<file path="src/rtl/bg_controller.sv">
// Frame-level sequencer for an array of background-removal PEs: runs the sum phase,
// averages the per-PE channel sums into an expected background colour, then runs bg removal.
module bg_controller #(
    parameter int LOG2_PE = 2,
    localparam int NUM_PE = 2 ** LOG2_PE
) (
    input  logic                  Clk,
    input  logic                  Reset,
    input  logic                  Start,
    input  logic                  Ack,
    input  logic [7:0]            threshold_in,
    input  logic [7:0]            desired_bg_r_in,
    input  logic [7:0]            desired_bg_g_in,
    input  logic [7:0]            desired_bg_b_in,
    input  logic [8*NUM_PE-1:0]   red_sum_bus,
    input  logic [8*NUM_PE-1:0]   green_sum_bus,
    input  logic [8*NUM_PE-1:0]   blue_sum_bus,
    input  logic [NUM_PE-1:0]     pe_Qsd,
    input  logic [NUM_PE-1:0]     pe_Qbgd,
    output logic                  Start_Sum,
    output logic                  Start_BgRemoval,
    output logic                  pe_Ack,
    output logic [7:0]            red_exp,
    output logic [7:0]            green_exp,
    output logic [7:0]            blue_exp,
    output logic [7:0]            threshold,
    output logic [7:0]            desired_bg_r,
    output logic [7:0]            desired_bg_g,
    output logic [7:0]            desired_bg_b,
    output logic                  Qi,
    output logic                  Qsum,
    output logic                  Qacc,
    output logic                  Qbgr,
    output logic                  Qbgw,
    output logic                  Qdone,
    output logic                  Done
);

    localparam int IW = (LOG2_PE > 0) ? LOG2_PE : 1;
    localparam int AW = 8 + LOG2_PE;

    // One-hot encoding so the state register bits drive the Q* flags directly.
    typedef enum logic [5:0] {
        INIT = 6'b000001,
        SUM  = 6'b000010,
        ACC  = 6'b000100,
        BGR  = 6'b001000,
        BGW  = 6'b010000,
        DONE = 6'b100000
    } state_t;

    state_t          state;
    logic [IW-1:0]   idx;
    logic [AW-1:0]   red_acc, green_acc, blue_acc;
    logic [7:0]      red_byte, green_byte, blue_byte;
    logic [AW-1:0]   red_total, green_total, blue_total;
    logic [AW-1:0]   red_avg, green_avg, blue_avg;

    assign Qi    = state[0];
    assign Qsum  = state[1];
    assign Qacc  = state[2];
    assign Qbgr  = state[3];
    assign Qbgw  = state[4];
    assign Qdone = state[5];
    assign Done  = state[5];

    always_comb begin
        red_byte    = red_sum_bus[{idx, 3'b000} +: 8];
        green_byte  = green_sum_bus[{idx, 3'b000} +: 8];
        blue_byte   = blue_sum_bus[{idx, 3'b000} +: 8];
        red_total   = red_acc + AW'(red_byte);
        green_total = green_acc + AW'(green_byte);
        blue_total  = blue_acc + AW'(blue_byte);
        red_avg     = red_total >> LOG2_PE;
        green_avg   = green_total >> LOG2_PE;
        blue_avg    = blue_total >> LOG2_PE;
    end

    always_ff @(posedge Clk) begin
        if (Reset) begin
            state           <= INIT;
            idx             <= '0;
            red_acc         <= '0;
            green_acc       <= '0;
            blue_acc        <= '0;
            red_exp         <= '0;
            green_exp       <= '0;
            blue_exp        <= '0;
            threshold       <= '0;
            desired_bg_r    <= '0;
            desired_bg_g    <= '0;
            desired_bg_b    <= '0;
            Start_Sum       <= 1'b0;
            Start_BgRemoval <= 1'b0;
            pe_Ack          <= 1'b0;
        end else begin
            Start_Sum       <= 1'b0;
            Start_BgRemoval <= 1'b0;
            pe_Ack          <= 1'b0;
            case (state)
                INIT: begin
                    if (Start) begin
                        threshold    <= threshold_in;
                        desired_bg_r <= desired_bg_r_in;
                        desired_bg_g <= desired_bg_g_in;
                        desired_bg_b <= desired_bg_b_in;
                        Start_Sum    <= 1'b1;
                        state        <= SUM;
                    end
                end
                SUM: begin
                    if (&pe_Qsd) begin
                        red_acc   <= '0;
                        green_acc <= '0;
                        blue_acc  <= '0;
                        idx       <= '0;
                        state     <= ACC;
                    end
                end
                ACC: begin
                    red_acc   <= red_total;
                    green_acc <= green_total;
                    blue_acc  <= blue_total;
                    idx       <= idx + IW'(1);
                    if (idx == IW'(NUM_PE - 1)) begin
                        red_exp   <= red_avg[7:0];
                        green_exp <= green_avg[7:0];
                        blue_exp  <= blue_avg[7:0];
                        pe_Ack    <= 1'b1;
                        state     <= BGR;
                    end
                end
                BGR: begin
                    Start_BgRemoval <= 1'b1;
                    state           <= BGW;
                end
                BGW: begin
                    // Start_BgRemoval is high only in the first BGW cycle; stale done flags are ignored there.
                    if ((&pe_Qbgd) && !Start_BgRemoval) begin
                        state <= DONE;
                    end
                end
                DONE: begin
                    if (Ack) begin
                        pe_Ack <= 1'b1;
                        state  <= INIT;
                    end
                end
                default: state <= INIT;
            endcase
        end
    end

endmodule

</file>
<file path="config.mk">
export PLATFORM = asap7
export DESIGN_NAME = bg_controller
export DESIGN_NICKNAME = d
export VERILOG_FILES = /design/src/rtl/bg_controller.sv
export SDC_FILE = /design/constraint.sdc
export NUM_CORES = 1
export LEC_CHECK = 0
export BUFFER_PORTS_ARGS = -buffer_cell BUFx4_ASAP7_75t_R
export CAP_MARGIN = 20
export CORE_AREA = 1 1 15.7 18.8
export CORNER = TC
export CTS_CLUSTER_DIAMETER = 5
export DETAILED_ROUTE_END_ITERATION = 10
export DIE_AREA = 0 0 16.7 19.8
export PLACE_DENSITY = 0.66
export SETUP_SLACK_MARGIN = 15.0
export SLEW_MARGIN = 10
export SYNTH_ARGS = -nofsm -noshare
export SYNTH_HDL_FRONTEND = slang
export SYNTH_SLANG_ARGS = --single-unit
</file>
<file path="constraint.sdc">
# times in ps, capacitances in fF
create_clock -name Clk -period 462 [get_ports Clk]
set_clock_uncertainty 15 [all_clocks]
set_input_delay 92.4 -clock Clk [delete_from_list [all_inputs] [get_ports Clk]]
set_output_delay 92.4 -clock Clk [all_outputs]
set_load 5 [all_outputs]
</file>
Word level (Yosys, flattened, before mapping)
Cells that the tools add are included.

word-level totals
  flip-flop bits (word level) = 97
  bits of input ports = 140
  logic and storage cells = 62

cells by class
  $add $sub $neg = 4
  equality and inequality tests = 12
  shift-type cells = 3
  muxes and demuxes = 17
  bitwise gates (word level) = 1
  reductions and logical operators = 10

operators with widths
  cell                                                 number
  indexed part select 32 x 6 -> 8 bit                  3
  case mux 10 bit (2 select lines)                     3
  case mux 6 bit (6 select lines)                      1
  adder 10 x 8 -> 10 bit                               3
  2-to-1 mux 6 bit                                     5
  2-to-1 mux 10 bit                                    1
  inequality test 2 bit, second input constant         5
  AND reduction 4 bit                                  2
  equality test 6 x 1 -> 1 bit, second input constant  1
  equality test 6 x 2 -> 1 bit, second input constant  1
  equality test 6 x 3 -> 1 bit, second input constant  1
  equality test 6 x 4 -> 1 bit, second input constant  1
  equality test 6 x 5 -> 1 bit, second input constant  1
  equality test 6 bit, second input constant           1
  AND reduction 2 bit                                  3
  AND reduction 5 bit                                  1
  2-to-1 mux 1 bit                                     4
  case mux 2 bit (2 select lines)                      1
  adder 2 x 1 -> 2 bit, second input constant          1
  equality test 2 bit, second input constant           1
  2-to-1 mux 2 bit                                     1
  case mux 1 bit (2 select lines)                      1
  nonzero test 2 bit                                   1
  OR reduction 2 bit                                   1
  3 further kinds                                      3

Longest topological paths before layout
Gate-level depths: netlist of run 1.

  depth after elaboration = 4
  mapped depth = 15

Worst setup path after synthesis of run 1
Ideal clock, no wire load.

  path kind = register to register
  start point = reg idx[0]
  end point = reg blue_acc[8]
  arrival time = 421.4 ps
  data required time = 427.1 ps
  path slack = 5.8 ps
  stages on the path, launching flop included = 16
  buffers on the path = 3
  period minus slack after synthesis = 456.2 ps
  cell sequence = DFFHQNx1 > BUFx6f > BUFx3 > BUFx3 > NAND2x1 > OA211x2 > OR3x1 > INVx1 > FAx1 > INVx1 > AND3x1 > AOI221x1 > OA31x2 > AO21x1 > NOR3x1 > OA31x2

on the way
  longest elaborated chain between the ends = 3

RTL lines
  item                                 line  text
  start: declaration                   53    logic [IW-1:0] idx;
  start signal: assignment             124   idx <= idx + IW'(1);
  indexed part select 32 x 6 -> 8 bit  70    blue_byte = blue_sum_bus[{idx, 3'b000} +: 8];
  adder 10 x 8 -> 10 bit               73    blue_total = blue_acc + AW'(blue_byte);
  case mux 10 bit (2 select lines)     100   case (state)
  end signal: assignment               123   blue_acc <= blue_total;
  end: declaration                     54    logic [AW-1:0] red_acc, green_acc, blue_acc;

No other way between the ends.
A chain may end at the register's enable or synchronous reset.

Final worst setup path of run 1
  start point = reg idx[0]
  end point = reg green_acc[7]

on the way
  longest elaborated chain between the ends = 3

RTL lines
  item                                 line  text
  indexed part select 32 x 6 -> 8 bit  69    green_byte = green_sum_bus[{idx, 3'b000} +: 8];
  adder 10 x 8 -> 10 bit               72    green_total = green_acc + AW'(green_byte);
  case mux 10 bit (2 select lines)     100
  end signal: assignment               122   green_acc <= green_total;
  end: declaration                     54

No other way between the ends.

==> results by group, run 1 <==
Place
  • RD Place Congestion: about 0.56
  • IO Port Bufs: 205
  • Placed Cells: between 1,000 and 1,500
  • Placed Area: between 100 and 150 sq um
  • Pre-CTS setup slack: -8.45 ps
  • Hpwl dp: approximately 1.8 mm

Power
  • Sw power: about 0.22 mW
  • Pint: 0.455 mW
  • Switching share of total power: between 30% and 40%
  • Post-layout power: slightly below 0.7 mW
  • Sequential power share: ~44%
  • P_leak: about 130 nW
  • Pwr Density: 5330 nW/um^2
  • Share of power burned in the clock network: a little over a fifth
  • Combinational share of power: a little over a third
  • Max VDD drop: 0.00167 V

Setup path
  • Reg2reg end: green_acc[7]
  • Crit-path max FO: 11
  • Worst reg2reg setup slack: 16 ps
  • CP startpoint: idx[0]
  • CP required: 512 ps
  • Arrival @ worst endpoint: around 500 ps
  • Kind of critical path: flip-flop to flip-flop
  • Nature of the critical path endpoint: flip-flop
  • Critical Path Source Type: flip-flop
  • CP Capture Point: green_acc[7]
  • FF-to-FF path depth: 11
  • Worst r2r src: idx[0]

Timing
  • Slew Viols, Final: 0
  • Slew headroom: 46.2%
  • Final Hold Fails: 0
  • Fin crit period: about 450 ps
  • WHS: between 40 and 50 ps
  • PnR worst setup slack: ~16 ps
  • Final setup vio count: 0
  • Worst Tran Pin Value: 172 ps
  • Max Fclk: between 2 and 2.5 GHz
  • RSZ-0062 raised after global routing: true
  • Crit share post-route: between 90 and 100%
  • Setup TNS: 0 ps

Logic synthesis
  • Net count after synthesis: between 900 and 1,000
  • Asr flop ratio synth: 0%
  • Netlist cell types: 40
  • Yosys warnings: 1
  • Synth Instances: between 800 and 900
  • Synth Register Bits: 97
  • Synth Flop Type: DFFHQNx1
  • Synth Area per Inst: between 0.1 and 0.15 sq um
  • Register area share after synthesis: 28.0%
  • Synthesized area: slightly above 100 sq um

Floorplan
  • Core area: around 260 sq um
  • Die height: 19.8 um
  • Row count: between 60 and 70
  • Initial Utilization: 39.3%
  • Full die area: 331 sq um
  • Die X: around 17 um
  • # IOs: 206

Flow run
  • Max-Cap Viols: 0

Global route
  • All-layer global routing usage: ~8.6%
  • Grt total ovfl: 0
  • GR Layer Usage M4: around 3.7%
  • First-pass GRT wire length: roughly 3.7 mm
  • GR Util M3: between 10% and 20%
  • GRT M2 Usage: approximately a fifth
  • Vias in the first global route: around 7,600
  • GRT busiest layer: M2
  • Largest net degree at the start of global routing: 39

Cells and area
  • Ratio of cells with drive above 1 in the final layout: 48.2%
  • Top Registers: blue_acc (10), green_acc (10), red_acc (10)
  • Fin cells: 1,193
  • Fin area: around 130 sq um
  • Most frequent cells in the layout: BUFx4 (215), INVx1 (125), DFFHQNx1 (96), NAND2x1 (90), OA211x2 (82)
  • Nets: ~1,200
  • Most common cell after layout, fill and taps aside: BUFx4
  • ANT cells: 0
  • Area growth syn-to-layout: 26.1%
  • Final core utilization: 49.6%

Route
  • Routed len/inst: between 1.5 and 2 um
  • Final wirelength: about 2.4 mm
  • DRC: 0
  • 1st-iter DRT viols: between 200 and 250
  • Vias per cell: roughly 6.8
  • First-pass DRT Iterations: 4
  • Vias: around 8,100
  • DRT antenna net count: 0

Clock tree
  • CTS tree: built
  • Clock root cell: BUFx4
  • Clock Path Buffers: 2
  • TritonCTS sink count: 97
  • Clk slew on worst S/H paths: ~30 ps
  • H-tree Lvls: 3
  • Hold bufs inserted after CTS: 0
  • Worst-skew pair later-pin latency: just under 70 ps
  • Num CTS Buffers: 9

Status
  • Status: completed

Min path
  • Hold Crit Depth: 2
  • Worst Hold Class: primary input to flip-flop
## power by group through the flow
stage          clock (mW)  combinational [mW]  sequential, mW
2_1_floorplan           0               0.161           0.307
3_3_place_gp            0               0.238           0.308
3_5_place_dp            0               0.239           0.308
4_1_cts             0.145               0.240           0.297
5_1_grt             0.151               0.251           0.298
6_report            0.142               0.239           0.297
## Yosys cell counts, types with 15 or more instances
| master | number | area, sq um |
|---|---|---|
| INVx1 | 128 | 5.60 |
| DFFHQNx1 | 97 | 28.3 |
| NAND2x1 | 90 | 7.87 |
| OA211x2 | 82 | 9.56 |
| AND2x2 | 55 | 4.81 |
| BUFx2 | 51 | 3.72 |
| NOR2x1 | 33 | 2.89 |
| OR2x2 | 30 | 2.62 |
| OR3x1 | 28 | 2.45 |
| AO21x1 | 26 | 2.27 |
| OA21x2 | 24 | 2.45 |
| OR4x1 | 23 | 2.35 |
| AND3x1 | 18 | 1.57 |
| OAI21x1 | 15 | 1.75 |
## critical path, cell delays in order, from the launching register on
cell and delay [ps]:
DFFHQNx2 81, BUFx6f 31, BUFx6f 20, BUFx3 26, NAND2x1 16, OA211x2 30
OR2x2 23, XNOR2x2 44, OR4x1 37, OA211x2 46, AND5x1 32, OR4x1 37
## cells by family (layout without fill, tap and decap cells)
logic type,after synthesis,after routing,share of synthesized area [%]
AND/OR/NAND/NOR,306,306,27.8
AO/OA/AOI/OAI,232,232,29.0
buffers and inverters,190,397,10.5
flip-flops,97,97,28.0
XOR/XNOR,18,18,2.86
adder cells (fa/ha/maj),13,13,1.91
## how the worst min path moves through the flow
stage | endpoint | startpoint | slack [ps]
final | desired_bg_b[5] | desired_bg_b_in[5] | 44
after floorplan | state[4] | Start_BgRemoval | 55
after global placement | red_exp[6] | red_exp[6] | 52
after detailed placement | red_exp[6] | red_exp[6] | 53
after global routing | desired_bg_g[5] | desired_bg_g_in[5] | 39
after CTS | threshold[4] | threshold_in[4] | 42
## area by class of cell
type | instances | area (sq um)
Inverter | 129 | 5.70
Clock inverter | 3 | 0.277
Sequential cell | 97 | 28.3
Multi-Input combinational cell | 569 | 62.2
Timing Repair Buffer | 252 | 25.7
Tap cell | 130 | 3.79
Fill cell | 1335 | 129
Clock buffer | 13 | 1.34
## per-layer routing
metal  vias to the layer above  wire [um]
M7                           -          0
M6                           0          0
M5                           0         71
M4                          76        234
M3                         405       1070
M2                        4289        992
M1                        3343          -
## timing repair
action                     in CTS  in global routing
hold endpoints to repair        0                  0
setup buffers                   1                 10
gates resized for setup         2                  5
cloned                          0                  1
setup endpoints to repair      18                 10
pin swaps                       0                 13
No activity file was read; power rests on OpenSTA's default activity.
==> run 2: changes to the inputs <==
- PLACE_DENSITY: 0.66 -> default
- PLACE_DENSITY_LB_ADDON: default -> 0.2
==> results by group, run 2 (synthesized netlist as in run 1, its figures left out) <==
Flow run
  • Max-Cap Viols: 0 (unchanged)

Route
  • First-pass DRT Iterations: 4 (unchanged)
  • 1st-iter DRT viols: 186 (-22%)
  • Routed len/inst: 2.02 um (+1.6%)
  • Vias per cell: 6.85 (+0.66%)
  • Final wirelength: 2.40 mm (+1.1%)
  • Vias: 8,132 (+0.23%)
  • DRC: 0 (unchanged)
  • DRT antenna net count: 0 (unchanged)

Place
  • RD Place Congestion: 0.548 (-1.9%)
  • Placed Cells: 1,157 (-0.69%)
  • Hpwl dp: 1.82 mm (-0.25%)
  • Pre-CTS setup slack: 1.46 ps (+9.92 ps)
  • Placed Area: 124 sq um (-0.66%)
  • IO Port Bufs: 205 (unchanged)

Floorplan
  • Full die area: 331 sq um (unchanged)
  • # IOs: 206 (unchanged)
  • Die height: 19.8 um (unchanged)
  • Row count: 65 (unchanged)
  • Initial Utilization: 39.3% (unchanged)
  • Die X: 16.7 um (unchanged)
  • Core area: 257 sq um (unchanged)

Clock tree
  • Hold bufs inserted after CTS: 0 (unchanged)
  • Worst-skew pair later-pin latency: 69 ps (about the same)
  • Clock Path Buffers: 2 (unchanged)
  • Clock root cell: BUFx4
  • TritonCTS sink count: 97 (unchanged)
  • H-tree Lvls: 3 (unchanged)
  • Num CTS Buffers: 9 (unchanged)
  • CTS tree: built
  • Clk slew on worst S/H paths: 30 ps (about the same)

Timing
  • PnR worst setup slack: 23.0 ps (+6.72 ps)
  • Slew Viols, Final: 0 (unchanged)
  • Final Hold Fails: 0 (unchanged)
  • Crit share post-route: 95.0% (-1.5 points)
  • Slew headroom: 51.1% (+5.0 points)
  • Max Fclk: 2.28 GHz (+1.5%)
  • Fin crit period: 439 ps (-6.72 ps)
  • RSZ-0062 raised after global routing: true
  • Worst Tran Pin Value: 156 ps (-15.9 ps)
  • Setup TNS: 0 ps (unchanged)
  • Final setup vio count: 0 (unchanged)

Setup path
  • Reg2reg end: red_exp[7]
  • Nature of the critical path endpoint: flip-flop
  • Critical Path Source Type: flip-flop
  • CP required: 510 ps (-2 ps)
  • Kind of critical path: flip-flop to flip-flop
  • Arrival @ worst endpoint: 487 ps (-9 ps)
  • Worst r2r src: idx[1]
  • FF-to-FF path depth: 11 (unchanged)
  • Crit-path max FO: 7 (-4)
  • Worst reg2reg setup slack: 23 ps (+7 ps)

Global route
  • GRT busiest layer: M2
  • GR Util M3: 16.3% (about the same)
  • Grt total ovfl: 0 (unchanged)
  • All-layer global routing usage: 8.64% (+0.015 points)
  • First-pass GRT wire length: 3.71 mm (-0.70%)
  • Vias in the first global route: 7,365 (-2.6%)
  • GR Layer Usage M4: 3.44% (-0.26 points)
  • GRT M2 Usage: 20.5% (+0.52 points)
  • Largest net degree at the start of global routing: 45 (+15%)

Status
  • Status: completed

Min path
  • Worst Hold Class: primary input to flip-flop
  • Hold Crit Depth: 2 (unchanged)
  • End of the worst hold path: threshold[5]
  • Hold Startpoint: threshold_in[5]

Cells and area
  • Fill cells: 1,384 (+3.7%)
  • Seq. cell area: 28.3 sq um (about the same)
  • Area of the multi-input gates: 62.1 sq um (about the same)
  • ANT cells: 0 (unchanged)
  • Fin area: 127 sq um (-0.31%)
  • Top Registers: blue_acc (10), green_acc (10), red_acc (10)
  • Most common cell after layout, fill and taps aside: BUFx4
  • Ratio of cells with drive above 1 in the final layout: 48.0% (-0.15 points)
  • Area growth syn-to-layout: 25.7%
  • Most frequent cells in the layout: BUFx4 (216), INVx1 (125), DFFHQNx1 (95), NAND2x1 (90), OA211x2 (82)
  • Nets: 1,196 (-0.42%)
  • Final core utilization: 49.4% (-0.15 points)
  • Fin cells: 1,188 (-0.42%)

Power
  • P_leak: 128 nW (-0.24%)
  • Max VDD drop: 0.00248 V (+48%)
  • Pwr Density: 5350 nW/um^2 (+0.40%)
## run 2: cell types whose count changed in the layout (fill, tap and decap cells not counted)
cell | before | now
DFFHQNx1 | 96 | 95
INVx2 | 4 | 3
BUFx4 | 215 | 216
AND2x2 | 54 | 55
BUFx6f | 9 | 3
DFFHQNx2 | 1 | 2
BUFx3 | 36 | 33
AND2x4 | 1 | 0
INVx3 | 1 | 2
BUFx2 | 1 | 3
BUFx12f | 1 | 3
INVx5 | 2 | 0
BUFx10 | 0 | 1
## run 2: stage by stage
step           hold slack [ps]  total power, mW
5_1_grt                   38.5            0.701
6_report                  45.9            0.679
4_1_cts                   42.3            0.683
3_5_place_dp              52.3            0.545
3_3_place_gp              52.1            0.544
2_1_floorplan             54.6            0.468
## run 2: power breakdown
| group | total [mW] | internal, mW | switching (mW) |
|---|---|---|---|
| Sequential | 0.297 | 0.283 | 0.0144 |
| Combinational | 0.237 | 0.117 | 0.120 |
| Clock | 0.145 | 0.0611 | 0.0840 |
| Total | 0.679 | 0.461 | 0.218 |
## run 2: worst max-delay path by stage
| stage | start | end | slack (ps) | cells after the start |
|---|---|---|---|---|
| after floorplan | idx[0] | blue_acc[8] | 16 | 15 |
| after global placement | green_sum_bus[17] | green_exp[7] | 3 | 12 |
| after detailed placement | green_sum_bus[17] | green_acc[9] | 1 | 12 |
| after CTS | idx[0] | red_exp[7] | 15 | 12 |
| after global routing | idx[1] | blue_acc[8] | 11 | 12 |
| final | idx[1] | red_exp[7] | 23 | 11 |
## run 2: routing by layer
layer / up-vias / wire [um] / part of all wire, %
M1: 3333 / - / -
M2: 4291 / 1020 / 42
M3: 431 / 1090 / 45
M4: 77 / 224 / 9.3
M5: 0 / 66 / 2.8
M6: 0 / 0 / 0
M7: - / 0 / 0
## run 2: layout make-up
type | instances | share of cell area (%)
tap | 130 | 2.99
multi-input combinational | 569 | 48.9
clock inverter | 1 | 0.0574
sequential | 97 | 22.3
clock buffer | 15 | 1.27
inverter | 129 | 4.50
timing repair buffer | 247 | 19.9
## run 2: timing repair
item                       in CTS  in global routing
gates resized for setup         3                  7
gates cloned                    0                  3
setup buffers                   1                 11
setup endpoints to repair       5                 21
pin swaps                       1                 13
hold endpoints to repair        0                  0
## run 2: critical path, stage by stage (launching register included)
cell and delay [ps]:
DFFHQNx2 84, BUFx12f 28, OA211x2 38, OR3x1 34
INVx1 17, FAx1 37, NOR3x1 16, AO221x1 36
AOI22x1 19, AO21x2 39, OA211x2 35, AO221x1 31
==> run 3: changes to the inputs <==
- CORE_AREA: 1 1 15.7 18.8 -> 1 1 13.5 16.2
- DIE_AREA: 0 0 16.7 19.8 -> 0 0 14.5 17.2
- clock period: 462 -> 420 ps (I/O delays scaled with it)
==> results by group, run 3 (synthesized netlist as in run 1, its figures left out) <==
Setup path
  • CP max stage cell: DFFHQNx2
  • CP Capture Point: green_exp[6]
  • Critical Path Source Type: flip-flop
  • CP startpoint: idx[0]
  • Crit-path max FO: 7 (unchanged)
  • Cell mode on critical path: OA31x2
  • CP bufs+invs: 2 (unchanged)
  • FF-to-FF path depth: 12 (+1)
  • Nature of the critical path endpoint: flip-flop
  • Reg2reg end: green_exp[6]
  • Worst reg2reg setup slack: -13 ps (-36 ps)
  • Kind of critical path: flip-flop to flip-flop
  • CP required: 460 ps (-51 ps)
  • Worst path top cell family by delay: compound AO/OA/AOI/OAI gates
  • Critical path depth: 12 (+1)
  • Arrival @ worst endpoint: 473 ps (-15 ps)
  • Peak per-stage delay on the critical path: 73 ps (-12 ps)
  • Worst r2r src: idx[0]
  • CP Cell Sequence: BUFx6f > NAND2x2 > OA211x2 > OR3x1 > INVx2 > FAx1 > OA31x2 > OA31x2 > OA31x2 > AO21x2 > XOR2x2 > AO32x1

Timing
  • Worst Tran Pin Value: 130 ps (-26.5 ps)
  • Final setup vio count: 19 (+19)
  • Final Hold Fails: 0 (unchanged)
  • Slew headroom: 59.4% (+8.3 points)
  • Fin crit period: 433 ps (-6.34 ps)
  • PnR worst setup slack: -12.7 ps (-35.7 ps)
  • RSZ-0062 raised after global routing: true
  • Setup TNS: -127 ps (-127 ps)
  • Max Fclk: 2.31 GHz (+1.5%)
  • Crit share post-route: 103% (+8.0 points)
  • Slew Viols, Final: 0 (unchanged)

Clock tree
  • TritonCTS sink count: 97 (unchanged)
  • CTS tree: built
  • Clock Path Buffers: 2 (unchanged)
  • Clk slew on worst S/H paths: 30 ps (about the same)
  • Worst-skew pair later-pin latency: 68 ps (about the same)
  • Clock root cell: BUFx4
  • H-tree Lvls: 3 (unchanged)
  • Num CTS Buffers: 9 (unchanged)

Cells and area
  • Most common cell after layout, fill and taps aside: BUFx4
  • ANT cells: 0 (unchanged)
  • Area growth syn-to-layout: 29.4%
  • Nets: 1,226 (+2.5%)
  • Most frequent cells in the layout: BUFx4 (214), INVx1 (124), DFFHQNx1 (96), NAND2x1 (83), OA211x2 (82)
  • Top Registers: blue_acc (10), green_acc (10), red_acc (10)
  • Ratio of cells with drive above 1 in the final layout: 50.8% (+2.8 points)

Floorplan
  • Row count: 56 (-14%)
  • Full die area: 249 sq um (-25%)
  • Die X: 14.5 um (-13%)
  • Initial Utilization: 53.5% (+14 points)
  • Core area: 189 sq um (-27%)
  • # IOs: 206 (unchanged)
  • Die height: 17.2 um (-13%)

Flow run
  • Max-Cap Viols: 0 (unchanged)

Power
  • Sequential power share: 42.7% (-1.0 points)
  • Pwr Density: 5860 nW/um^2 (+9.5%)
  • Share of power burned in the clock network: 22.6% (+1.2 points)
  • Pint: 0.517 mW (+12%)
  • Max VDD drop: 0.00238 V (-3.9%)
  • Post-layout power: 0.765 mW (+13%)
  • Switching share of total power: 32.4% (+0.34 points)
  • Sw power: 0.248 mW (+14%)
  • P_leak: 137 nW (+6.9%)
  • Combinational share of power: 34.7% (-0.2 points)

Route
  • DRC: 0 (unchanged)
  • Routed len/inst: 1.87 um (-7.0%)
  • Vias per cell: 6.99 (+2.1%)
  • Vias: 8,381 (+3.1%)
  • First-pass DRT Iterations: 4 (unchanged)
  • Final wirelength: 2.25 mm (-6.2%)
  • 1st-iter DRT viols: 207 (+11%)
  • DRT antenna net count: 0 (unchanged)

Place
  • Hpwl dp: 1.73 mm (-5.1%)
  • IO Port Bufs: 205 (unchanged)
  • RD Place Congestion: 0.556 (+1.4%)

Global route
  • Vias in the first global route: 7,797 (+5.9%)
  • Largest net degree at the start of global routing: 39 (-13%)
  • All-layer global routing usage: 10.9% (+2.2 points)
  • Grt total ovfl: 0 (unchanged)
  • First-pass GRT wire length: 3.60 mm (-2.8%)

Min path
  • Worst Hold Class: primary input to flip-flop

Status
  • Failing checks: negative setup slack
  • Status: finished with violations
[run 3: cell types whose count changed in the layout (fill, tap and decap cells not counted), moves of 6 or more]
| cell | previous run | this run |
|---|---|---|
| NAND2x1 | 90 | 83 |
| BUFx3 | 33 | 54 |
| NAND2x2 | 0 | 7 |
| BUFx6f | 3 | 9 |
| AO21x2 | 3 | 9 |
| AO21x1 | 24 | 18 |
[run 3: how the worst min path moves through the flow]
stage / startpoint / endpoint / slack (ps) / depth (start not counted)
3_5_place_dp: red_exp[6] / red_exp[6] / 53 / 2
2_1_floorplan: Start_BgRemoval / state[4] / 55 / 2
3_3_place_gp: red_exp[6] / red_exp[6] / 52 / 2
6_report: desired_bg_b_in[6] / desired_bg_b[6] / 36 / 2
5_1_grt: desired_bg_g_in[0] / desired_bg_g[0] / 30 / 2
4_1_cts: desired_bg_g_in[1] / desired_bg_g[1] / 35 / 2
[run 3: metrics by stage]
step / cells / utilization (%) / hold WS, ps / cell area [sq um] / setup WS, ps
2_1_floorplan: 856 / - / 54.6 / 102 / -15.3
3_3_place_gp: 1170 / 66.8 / 52.1 / 126 / -17.4
3_5_place_dp: 1170 / 66.8 / 52.8 / 126 / -20.4
4_1_cts: 1196 / 68.7 / 34.7 / 130 / -12.3
5_1_grt: 1199 / 69.3 / 30.4 / 131 / -24.1
6_report: 1199 / 69.3 / 36.2 / 131 / -12.7
[run 3: cell type report]
cell class,count,area (sq um)
fillers,999,57.9
clock buffers,11,1.47
multi-input cells,569,62.8
repair buffers,277,28.6
well taps,112,3.27
clock inverters,4,0.408
inverters,129,5.85
flip-flops and latches,97,28.3
[run 3: power groups by stage]
stage          Sequential, mW  Combinational [mW]  Clock (mW)
2_1_floorplan           0.337               0.178           0
3_3_place_gp            0.339               0.263           0
3_5_place_dp            0.339               0.264           0
4_1_cts                 0.327               0.266       0.175
5_1_grt                 0.328               0.277       0.183
6_report                0.327               0.266       0.173
[run 3: metal layers]
layer	track usage [%]	up-vias	wire, um
M4	3.40	101	218
M5	2.90	0	77
M3	22.2	512	1090
M6	0	0	0
M7	0	-	0
M1	-	3392	-
M2	24.4	4376	861
[run 3: what timing repair did]
item	4_1_cts	5_1_grt
hold buffers	0	0
cloned	1	0
gates resized for setup	16	24
pin swaps	23	21
setup buffers	10	5
hold endpoints to repair	0	0
setup endpoints to repair	32	36
